===== src/rtl/dp_arbiter.sv =====
`default_nettype none
// ============================================================================
// Module   : dp_arbiter
// Purpose  : Three-requester toggle-handshake arbiter in front of the bus
//            control unit. Optional rotating priority via DP_ARB_ROUND_ROBIN_EN.
// Revision : 1.0 - initial release
// ============================================================================
module dp_arbiter (
    input  logic        clk,
    input  logic        reset,
    input  logic        ce_1,
    input  logic        ce_2,
    input  logic [15:0] rq_addr [0:2],
    input  logic [15:0] rq_dout [0:2],
    input  logic [1:0]  rq_sreg [0:2],
    input  logic [2:0]  rq_write,
    input  logic [2:0]  rq_wide,
    input  logic [2:0]  rq_io,
    input  logic [2:0]  rq_req,
    output logic [2:0]  rq_ready,
    output logic [15:0] rq_din,
    output logic [15:0] dp_addr,
    output logic [15:0] dp_dout,
    output logic [1:0]  dp_sreg,
    output logic        dp_write,
    output logic        dp_wide,
    output logic        dp_io,
    output logic        dp_req,
    input  logic        dp_ready,
    input  logic [15:0] dp_din,
    output logic [1:0]  grant_id,
    output logic        implementation_fault
);

    typedef enum logic [1:0] {
        ARB_IDLE    = 2'd0,
        ARB_WAIT    = 2'd1,
        ARB_RELEASE = 2'd2
    } arb_state_e;

    localparam logic [1:0]  GRANT_NONE = 2'd3;
    localparam logic [1:0]  SREG_DS0   = 2'd0;
    localparam logic [15:0] DIN_RESET  = 16'hffff;

    arb_state_e  state_q;
    logic [2:0]  ack_q;
    logic        granted_tag_q;
    logic [1:0]  grant_id_q;
    logic [15:0] rq_din_q;
    logic [15:0] dp_addr_q;
    logic [15:0] dp_dout_q;
    logic [1:0]  dp_sreg_q;
    logic        dp_write_q;
    logic        dp_wide_q;
    logic        dp_io_q;
    logic        dp_req_q;
    logic        fault_q;

    logic [2:0]  pending_d;
    logic        win_valid_d;
    logic [1:0]  win_id_d;
    logic        ce_any;

    assign pending_d = rq_req ^ ack_q;
    assign rq_ready  = ~pending_d;
    assign ce_any    = ce_1 | ce_2;

`ifdef DP_ARB_ROUND_ROBIN_EN
    logic [1:0] last_q;

    // Requester searched at position k after the last winner, modulo 3.
    function automatic logic [1:0] rr_index(input logic [1:0] last, input logic [1:0] k);
        logic [2:0] s;
        s = {1'b0, last} + {1'b0, k} + 3'd1;
        if (s >= 3'd3) begin
            s = s - 3'd3;
        end
        return s[1:0];
    endfunction

    always_comb begin
        win_valid_d = 1'b0;
        win_id_d    = 2'd0;
        for (int k = 2; k >= 0; k--) begin
            if (pending_d[rr_index(last_q, 2'(k))]) begin
                win_valid_d = 1'b1;
                win_id_d    = rr_index(last_q, 2'(k));
            end
        end
    end

    always_ff @(posedge clk) begin
        if (reset) begin
            last_q <= 2'd2;
        end else if (state_q == ARB_IDLE && ce_1 && win_valid_d) begin
            last_q <= win_id_d;
        end
    end
`else
    always_comb begin
        win_valid_d = |pending_d;
        win_id_d    = 2'd0;
        if (pending_d[0]) begin
            win_id_d = 2'd0;
        end else if (pending_d[1]) begin
            win_id_d = 2'd1;
        end else if (pending_d[2]) begin
            win_id_d = 2'd2;
        end
    end
`endif

    always_ff @(posedge clk) begin
        if (reset) begin
            state_q       <= ARB_IDLE;
            ack_q         <= 3'b000;
            granted_tag_q <= 1'b0;
            grant_id_q    <= GRANT_NONE;
            rq_din_q      <= DIN_RESET;
            dp_addr_q     <= 16'h0000;
            dp_dout_q     <= 16'h0000;
            dp_sreg_q     <= SREG_DS0;
            dp_write_q    <= 1'b0;
            dp_wide_q     <= 1'b0;
            dp_io_q       <= 1'b0;
            dp_req_q      <= 1'b0;
            fault_q       <= 1'b0;
        end else begin
            // A granted requester must hold its toggle until acknowledged.
            if (state_q == ARB_WAIT && rq_req[grant_id_q] != granted_tag_q) begin
                fault_q <= 1'b1;
            end
            if (ce_any) begin
                case (state_q)
                    ARB_IDLE: begin
                        if (ce_1 && win_valid_d) begin
                            dp_addr_q     <= rq_addr[win_id_d];
                            dp_dout_q     <= rq_dout[win_id_d];
                            dp_sreg_q     <= rq_sreg[win_id_d];
                            dp_write_q    <= rq_write[win_id_d];
                            dp_wide_q     <= rq_wide[win_id_d];
                            dp_io_q       <= rq_io[win_id_d];
                            granted_tag_q <= rq_req[win_id_d];
                            dp_req_q      <= ~dp_req_q;
                            grant_id_q    <= win_id_d;
                            state_q       <= ARB_WAIT;
                        end
                    end
                    ARB_WAIT: begin
                        if (dp_ready) begin
                            ack_q[grant_id_q] <= granted_tag_q;
                            if (!dp_write_q) begin
                                rq_din_q <= dp_din;
                            end
                            state_q <= ARB_RELEASE;
                        end
                    end
                    ARB_RELEASE: begin
                        grant_id_q <= GRANT_NONE;
                        state_q    <= ARB_IDLE;
                    end
                    default: begin
                        state_q <= ARB_IDLE;
                    end
                endcase
            end
        end
    end

    assign rq_din               = rq_din_q;
    assign dp_addr              = dp_addr_q;
    assign dp_dout              = dp_dout_q;
    assign dp_sreg              = dp_sreg_q;
    assign dp_write             = dp_write_q;
    assign dp_wide              = dp_wide_q;
    assign dp_io                = dp_io_q;
    assign dp_req               = dp_req_q;
    assign grant_id             = grant_id_q;
    assign implementation_fault = fault_q;

endmodule
`default_nettype wire


===== config.mk =====
export PLATFORM = asap7
export DESIGN_NAME = dp_arbiter
export DESIGN_NICKNAME = d
export VERILOG_FILES = /design/src/rtl/dp_arbiter.sv
export SDC_FILE = /design/constraint.sdc
export NUM_CORES = 1
export LEC_CHECK = 0
export BUFFER_PORTS_ARGS = -buffer_cell BUFx2_ASAP7_75t_R
export CORE_ASPECT_RATIO = 0.5
export CORE_UTILIZATION = 49
export CORNER = BC
export CTS_CLUSTER_DIAMETER = 8
export CTS_CLUSTER_SIZE = 10
export DETAILED_ROUTE_END_ITERATION = 16
export GPL_ROUTABILITY_DRIVEN = 0
export PLACE_DENSITY = 0.82
export SLEW_MARGIN = 15
export SYNTH_ARGS = -nofsm -noshare
export SYNTH_HDL_FRONTEND = slang
export SYNTH_SLANG_ARGS = --single-unit

===== constraint.sdc =====
# times in ps, capacitances in fF
create_clock -name clk -period 260 [get_ports clk]
set_input_delay 78 -clock clk [delete_from_list [all_inputs] [get_ports clk]]
set_output_delay 78 -clock clk [all_outputs]
set_load 5 [all_outputs]

==> impl_metrics.csv, run 1 <==
group,metric,value,unit
run_status,outcome,"finished, final reports clean",
die,die_h,9.52,um
power_and_ir_drop,vdd_drop_max,4.15,mV
power_and_ir_drop,leakage,44.8,nW
critical_path,crit_required,182,ps
sta,tns,0,ps
drt,vias,5188,
final_layout,final_common_cell,"BUFx2",
power_and_ir_drop,finalPower,1.13,mW
placed_design,dp_hpwl,1.13,mm
final_layout,fillers,584,
drt,drt_wl_total,1.52,mm
sta,slew_viol_final,0,
clock_network,cts_buffer_depth,2,
synth,synthesis.nets,596,
hold_path,min-delay-path-class,"flop to flop",
drt,wl_per_cell,2.16,um
synth,synthCells,461,
die,initial_core_util,50.7,%
die,core-area,109,sq um
synth,synth_top_cell_area_share,33.1,%
drt,first_iter_violations,185,
clock_network,clk_pin_slew,17,ps
global_routing,grt_usage,11.4,%
sta,finalSetupViolations,0,
global_routing,grt_pass1_vias,5065,
synth,syn_avg_cell_area,0.120,sq um
power_and_ir_drop,power.density,15600,nW/um^2
final_layout,drive_above_1_share,53.2,%
die,die_area,162,sq um
sta,fin_crit_sh,97.9,%
die,pin_count,195,
sta,min_period,255,ps
synth,ys_ff_latch,63,
drt,viasPerCell,7.37,
global_routing,grt_overflow,0,
drt,drtPass1Iterations,4,
final_layout,final_nets,780,
synth,yosysTopAreaCell,"DFFHQNx1",
critical_path,crit_path_start_kind,"flop",
clock_network,cts_sinks,63,
sta,slew_headroom,68.6,%
critical_path,cp_max_fo,7,
sta,tightest_slew,101,ps
clock_network,cts_made_buffers,9,
clock_network,cts_resized,0,
sta,fmax,3930,MHz
hold_path,min_from,"implementation_fault$_SDFFE_PP0P_",
synth,yosysWarnings,1,
drt,wl_m2,518,um
final_layout,final_cell_mix,"194 x BUFx2, 74 x AO21x1, 64 x INVx1",
clock_network,clock-root-buffer,"BUFx4",
critical_path,arrival,177,ps
drt,route.detailed.drc,0,
critical_path,crit_type,"flop to output port",
clock_network,cts-hold-fix-buffers,0,
sta,hold_violations,0,
drt,wl_m4,199,um
die,fp.dieW,17.0,um
sta,finClkSkew,2.39,ps
critical_path,endpoint_kind,"output port",
run,maxCapViolCount,0,
global_routing,grt_pass1_wl,2.33,mm
synth,ys_top_cells_by_area,"DFFHQNx1 33%, AO21x1 12%, AO221x2 10%",
synth,ys_types,27,
die,num_rows,27,
sta,rsz0062_at_grt,"no",
placed_design,io_buffers,194,
final_layout,syn2layout_area_growth,30.9,%
drt,wl_m3,654,um
critical_path,worstReg2RegStart,"ack_q[1]$_SDFFE_PP0P_",
drt,ant_nets,0,
clock_network,cts_max_level,3,
final_layout,n_antenna_cell,0,
clock_network,clock_latency,47,ps
clock_network,cts_tree,"done",
critical_path,crit_start,"ack_q[0]$_SDFFE_PP0P_",
global_routing,grt_max_degree,40,
synth,yosysSeqAreaShare,33.1,%
synth,synth_area,55.5,sq um
repair_timing:
action                     4_1_cts  5_1_grt
hold endpoints to repair         0        0
setup buffers                    0        3
setup endpoints to repair        0        1
final cells by class:
class | count | area (sq um) | share of cell area [%]
Clock inverter | 4 | 0.350 | 0.482
Multi-Input combinational cell | 285 | 30.4 | 41.9
Clock buffer | 12 | 2.03 | 2.79
Inverter | 65 | 2.86 | 3.93
Sequential cell | 63 | 18.4 | 25.3
Timing Repair Buffer | 221 | 17.0 | 23.4
Tap cell | 54 | 1.57 | 2.17
cell usage after synthesis (all sizes together):
master / count
AND2: 4
AND3: 8
AND4: 41
AO21: 74
AO22: 2
AO221: 36
AOI211: 2
AOI22: 1
BUF: 48
DFFHQN: 63
INV: 65
MAJ: 1
NAND2: 3
NAND3: 1
NOR2: 40
OA21: 4
OA211: 38
OA31: 1
OAI21: 1
OR2: 19
OR3: 4
XNOR2: 5
where the power goes:
group	internal, mW	switching (mW)	leakage (nW)	total, mW
combinational	0.158	0.165	33.2	0.324
clock	0.220	0.157	2.09	0.378
sequential	0.409	0.0237	9.60	0.433
routing by layer:
metal	share of wire [%]	track usage (%)
M7	0	0
M6	0	0
M5	9.9	6.92
M4	13	5.39
M3	43	20.1
M2	34	24.1
flip-flops by register name, summed over array words and instances (netlist names):
signal	cells
rq_din	16
dp_addr	16
dp_io	1
state_q	2
implementation_fault	1
grant_id	2
dp_write	1
dp_sreg	2
granted_tag_q	1
ack_q	3
dp_wide	1
dp_req	1
dp_dout	16
through the flow:
stage	hold slack [ps]	setup WS, ps	cell area (sq um)	instances	utilization, %
CTS	46.5	0.424	72.4	701	66.1
global route	49.5	0.661	72.6	704	66.4
global placement	46.0	8.26	70.0	685	63.9
detailed placement	46.2	4.66	70.0	685	63.9
floorplan	45.5	23.4	55.5	461	-
finish	46.4	5.49	72.6	704	66.4
cells by family (layout without fill, tap and decap cells):
logic type	count (synthesis)	count (layout)	synth area share [%]
buf+inv	113	302	12.0
compound gates	159	159	32.8
fa+ha+maj	1	1	0.237
xor+xnor	5	5	1.47
flops	63	63	33.1
simple gates	120	120	20.3
worst max-delay path: stages, from the launching register on:
cell,delay [ps]
DFFHQNx1,45
XNOR2x2,32
INVx1,13
BUFx6f,17
BUFx2,21
final timing paths:
kind,endpoint,slack [ps],cells past startpoint
setup reg to reg,dp_dout[10]$_SDFFE_PP0P_,47,6
setup / recovery,rq_ready[0],5,4
hold / removal,implementation_fault$_SDFFE_PP0P_,46,2
hold reg to reg,implementation_fault$_SDFFE_PP0P_,46,2
Note: power is estimated with default switching activity, not from simulation.
==> run 2, diff against run 1 <==
--- a/config.mk
+++ b/config.mk
@@ -7,6 +7,7 @@
 export LEC_CHECK = 0
 export BUFFER_PORTS_ARGS = -buffer_cell BUFx2_ASAP7_75t_R
 export CORE_ASPECT_RATIO = 0.5
+export CORE_MARGIN = 3
 export CORE_UTILIZATION = 49
 export CORNER = BC
 export CTS_CLUSTER_DIAMETER = 8
==> impl_metrics.csv, run 2 (synthesis gave the netlist of run 1 again) <==
group,metric,value,unit
critical_path,r2r-end,"dp_addr[3]$_SDFFE_PP0P_",
die,initial_core_util,52.6,%
die,core-area,105,sq um
power_and_ir_drop,power_frac_seq,38.4,%
clock_network,cts_tree,"done",
power_and_ir_drop,vdd_drop_max,5.51,mV
drt,ant_nets,0,
final_layout,fillers,580,
final_layout,drive_above_1_share,53.2,%
global_routing,grt_pass1_vias,4953,
clock_network,clk_pin_slew,17,ps
drt,route.detailed.drc,0,
power_and_ir_drop,power.internal,0.790,mW
final_layout,instances_no_fill,700,
critical_path,r2r_slack,36,ps
power_and_ir_drop,comb_power_share,29.2,%
drt,vias,5237,
critical_path,crit_required,182,ps
sta,min_period,249,ps
placed_design,pre_cts_slack,3.53,ps
clock_network,cts-hold-fix-buffers,0,
power_and_ir_drop,p_sw_share,29.8,%
final_layout,design_area,72.5,sq um
drt,wl_per_cell,2.74,um
run_status,outcome,"finished, final reports clean",
critical_path,crit_path_end,"rq_ready[0]",
die,pin_count,195,
global_routing,grt_usage,7.93,%
placed_design,io_buffers,194,
critical_path,arrival,171,ps
sta,whs,46.3,ps
sta,tightest_slew,87.6,ps
clock_network,cts_buffer_depth,2,
die,fp.dieW,21.0,um
global_routing,grt_pass1_wl,2.77,mm
critical_path,crit_path_start_kind,"flop",
critical_path,endpoint_kind,"output port",
critical_path,r2r_cells,6,
power_and_ir_drop,power.density,15500,nW/um^2
final_layout,n_antenna_cell,0,
power_and_ir_drop,clock_power_share,32.4,%
die,die_area,285,sq um
placed_design,place_area,70.1,sq um
placed_design,dp_hpwl,1.52,mm
critical_path,crit_type,"flop to output port",
sta,fin_ws,10.8,ps
sta,rsz0062_at_grt,"no",
critical_path,crit_start,"ack_q[0]$_SDFFE_PP0P_",
critical_path,worstReg2RegStart,"ack_q[1]$_SDFFE_PP0P_",
drt,drt_wl_total,1.92,mm
placed_design,placed_cells,683,
clock_network,clock_latency,46,ps
sta,finClkSkew,2.69,ps
sta,fin_crit_sh,95.9,%
sta,tns,0,ps
hold_path,whs_path_depth,2,
final_layout,final_nets,778,
global_routing,grt_overflow,0,
final_layout,final_cell_mix,"195 x BUFx2, 74 x AO21x1, 63 x INVx1, 63 x DFFHQNx1, 41 x AND4x1",
critical_path,cp_max_fo,4,
power_and_ir_drop,leakage,44.7,nW
clock_network,cts_made_buffers,9,
die,num_rows,26,
drt,drtPass1Iterations,4,
sta,fmax,4010,MHz
hold_path,min-delay-path-class,"flop to flop",
final_layout,utilization,68.8,%
clock_network,clock-root-buffer,"BUFx4",
sta,slew_viol_final,0,
power_and_ir_drop,finalPower,1.13,mW
sta,hold_violations,0,
run,maxCapViolCount,0,
drt,viasPerCell,7.48,
die,die_h,13.5,um
final_layout,final_common_cell,"BUFx2",
power_and_ir_drop,p_sw,0.335,mW
sta,finalSetupViolations,0,
final_layout,syn2layout_area_growth,30.7,%
sta,slew_headroom,72.6,%
drt,first_iter_violations,200,
clock_network,cts_max_level,3,
clock_network,cts_sinks,63,
global_routing,grt_max_degree,48,
## run 2: per-layer routing
metal / up-vias / share of wire, % / wire length, um / track usage, %
M3: 480 / 38 / 728 / 12.8
M4: 152 / 18 / 352 / 6.69
M2: 2599 / 28 / 533 / 13.1
M5: 0 / 16 / 304 / 7.38
M1: 2006 / - / - / -
M7: - / 0 / 0 / 0
M6: 0 / 0 / 0 / 0
## run 2: worst max-delay path, stage by stage (launching register included)
cell and delay, ps:
DFFHQNx1 43, XNOR2x2 32, INVx2 11, BUFx3 16
BUFx2 20
## run 2: worst min path at each step
stage                                            startpoint                                 to  slack (ps)
final                     implementation_fault$_SDFFE_PP0P_  implementation_fault$_SDFFE_PP0P_          46
after global routing      implementation_fault$_SDFFE_PP0P_  implementation_fault$_SDFFE_PP0P_          49
after CTS                 implementation_fault$_SDFFE_PP0P_  implementation_fault$_SDFFE_PP0P_          47
after detailed placement  implementation_fault$_SDFFE_PP0P_  implementation_fault$_SDFFE_PP0P_          47
after global placement    implementation_fault$_SDFFE_PP0P_  implementation_fault$_SDFFE_PP0P_          45
after floorplan                       ack_q[2]$_SDFFE_PP0P_              ack_q[2]$_SDFFE_PP0P_          46
## run 2: power by group through the flow
stage               clock network [mW]  logic [mW]  registers, mW
floorplan                            0       0.232          0.441
global placement                     0       0.328          0.445
detailed placement                   0       0.330          0.445
CTS                              0.369       0.330          0.432
global route                     0.378       0.342          0.434
finish                           0.365       0.329          0.432
## run 2: area by class of cell
type,instances,area [sq um],share of cell area (%)
well taps,52,1.52,2.09
clock inverters,2,0.175,0.241
inverters,65,2.87,3.96
flip-flops and latches,63,18.4,25.3
multi-input cells,285,30.4,41.9
clock buffers,14,2.13,2.94
repair buffers,219,17.0,23.5
## run 2: timing repair
action / CTS / global route
hold endpoints to repair: 0 / 0
setup buffers: 1 / 0
gates resized for setup: 0 / 1
setup endpoints to repair: 1 / 1
==> run 3, diff against run 2 <==
--- a/config.mk
+++ b/config.mk
@@ -6,15 +6,17 @@
 export NUM_CORES = 1
 export LEC_CHECK = 0
 export BUFFER_PORTS_ARGS = -buffer_cell BUFx2_ASAP7_75t_R
+export CELL_PAD_IN_SITES_DETAIL_PLACEMENT = 0
+export CELL_PAD_IN_SITES_GLOBAL_PLACEMENT = 1
 export CORE_ASPECT_RATIO = 0.5
 export CORE_MARGIN = 3
-export CORE_UTILIZATION = 49
+export CORE_UTILIZATION = 36
 export CORNER = BC
 export CTS_CLUSTER_DIAMETER = 8
 export CTS_CLUSTER_SIZE = 10
 export DETAILED_ROUTE_END_ITERATION = 16
 export GPL_ROUTABILITY_DRIVEN = 0
-export PLACE_DENSITY = 0.82
+export PLACE_DENSITY_LB_ADDON = 0.1
 export SLEW_MARGIN = 15
 export SYNTH_ARGS = -nofsm -noshare
 export SYNTH_HDL_FRONTEND = slang
==> impl_metrics.csv, run 3 (synthesis gave the netlist of run 1 again) <==
group,metric,value,unit
final_layout,design_area,72.8,sq um
critical_path,r2r-end,"dp_addr[5]$_SDFFE_PP0P_",
power_and_ir_drop,leakage,44.5,nW
power_and_ir_drop,power.density,14900,nW/um^2
global_routing,grt_usage,6.76,%
die,fp.dieW,23.6,um
die,num_rows,31,
final_layout,drive_above_1_share,53.7,%
critical_path,cp_top_family,"buffers and inverters",
power_and_ir_drop,finalPower,1.08,mW
drt,drtPass1Iterations,5,
sta,fmax,3990,MHz
die,die_h,14.8,um
hold_path,min_from,"implementation_fault$_SDFFE_PP0P_",
final_layout,syn2layout_area_growth,31.3,%
global_routing,grt_pass1_vias,4905,
run_status,outcome,"finished, final reports clean",
global_routing,grt_pass1_wl,2.86,mm
final_layout,final_cell_mix,"196 x BUFx2, 74 x AO21x1, 63 x INVx1, 63 x DFFHQNx1, 41 x AND4x1",
clock_network,clk_pin_slew,15,ps
hold_path,whs_path_depth,2,
sta,tns,0,ps
sta,finClkSkew,2.72,ps
hold_path,min_delay_worst_endpoint,"implementation_fault$_SDFFE_PP0P_",
critical_path,crit_required,182,ps
global_routing,grt_overflow,0,
drt,ant_nets,0,
run,maxCapViolCount,0,
critical_path,crit_buf_inv,4,
sta,rsz0062_at_grt,"no",
final_layout,final_common_cell,"BUFx2",
sta,whs,46.6,ps
critical_path,cp_common_cell,"BUFx2",
critical_path,crit_path_start_kind,"input port",
drt,drt_wl_total,2.03,mm
critical_path,r2r_slack,47,ps
critical_path,critPathMaxStageDelay,30,ps
final_layout,final_nets,784,
die,pin_count,195,
die,initial_core_util,37.9,%
clock_network,clock-root-buffer,"BUFx4",
critical_path,crit_chain,"BUFx2 -> XNOR2x2 -> INVx2 -> BUFx6f -> BUFx2",
clock_network,cts_max_level,3,
sta,fin_crit_sh,96.3,%
critical_path,arrival,172,ps
drt,route.detailed.drc,0,
placed_design,pre_cts_slack,4.04,ps
sta,tightest_slew,131,ps
clock_network,cts_made_buffers,9,
critical_path,endpoint_kind,"output port",
critical_path,worstReg2RegStart,"ack_q[1]$_SDFFE_PP0P_",
drt,viasPerCell,7.20,
power_and_ir_drop,vdd_drop_max,3.29,mV
placed_design,io_buffers,194,
clock_network,cts-hold-fix-buffers,0,
sta,slew_headroom,59.1,%
critical_path,r2r_cells,6,
clock_network,cts_tree,"done",
die,die_area,348,sq um
sta,fin_ws,9.56,ps
drt,first_iter_violations,170,
clock_network,clock_latency,46,ps
critical_path,cp_max_fo,7,
global_routing,grt_max_degree,56,
die,core-area,146,sq um
sta,min_period,250,ps
drt,vias,5157,
critical_path,crit_type,"input port to output port",
sta,slew_viol_final,0,
clock_network,cts_sinks,63,
placed_design,dp_hpwl,1.58,mm
sta,hold_violations,0,
final_layout,fillers,855,
clock_network,cts_buffer_depth,2,
critical_path,cp_slowest_cell,"XNOR2x2",
drt,wl_per_cell,2.83,um
sta,finalSetupViolations,0,
hold_path,min-delay-path-class,"flop to flop",
final_layout,n_antenna_cell,0,
placed_design,place_area,70.7,sq um
## run 3: cell type report
class | count | area [sq um] | share of cell area (%)
clock buffer | 15 | 1.88 | 2.58
clock inverter | 1 | 0.0729 | 0.100
inverter | 65 | 2.87 | 3.95
multi-input combinational | 285 | 30.4 | 41.8
sequential | 63 | 18.4 | 25.2
tap | 62 | 1.81 | 2.48
timing repair buffer | 225 | 17.4 | 23.9
## run 3: timing repair
item                                    in CTS  in global routing
endpoints found under the setup margin       1                  1
setup buffers                                1                  0
pin swaps                                    0                  0
resized for setup                            0                  1
## run 3: power breakdown
| part | switching [mW] | internal (mW) |
|---|---|---|
| clock network | 0.138 | 0.180 |
| registers | 0.0240 | 0.410 |
| logic | 0.167 | 0.162 |
| total | 0.329 | 0.752 |
## run 3: worst max path at each step
stage	from	to	slack [ps]	cells after the start
floorplan	rq_req[1]	dp_dout[5]$_SDFFE_PP0P_	23	7
global placement	rq_req[0]	dp_dout[12]$_SDFFE_PP0P_	5	8
detailed placement	rq_req[0]	dp_dout[12]$_SDFFE_PP0P_	4	8
CTS	rq_req[0]	rq_ready[0]	5	5
global route	ack_q[1]$_SDFFE_PP0P_	rq_ready[1]	6	4
finish	rq_req[0]	rq_ready[0]	10	5
## run 3: worst min-delay path, cell delays in order, from the launching register on
cell	delay, ps
DFFHQNx1	35
INVx1	7
AO22x1	16
## run 3: layer usage
| metal | vias to the layer above | routed length (um) | track usage [%] |
|---|---|---|---|
| M1 | 2018 | - | - |
| M2 | 2635 | 633 | 11.7 |
| M3 | 359 | 760 | 10.8 |
| M4 | 145 | 346 | 6.05 |
| M5 | 0 | 287 | 5.42 |
| M6 | 0 | 0 | 0 |
| M7 | - | 0 | 0 |
## run 3: metrics by stage
stage          instances  utilization (%)
5_1_grt              716             49.7
3_5_place_dp         699             48.3
6_report             716             49.7
3_3_place_gp         699             48.3
4_1_cts              716             49.7
2_1_floorplan        461                -
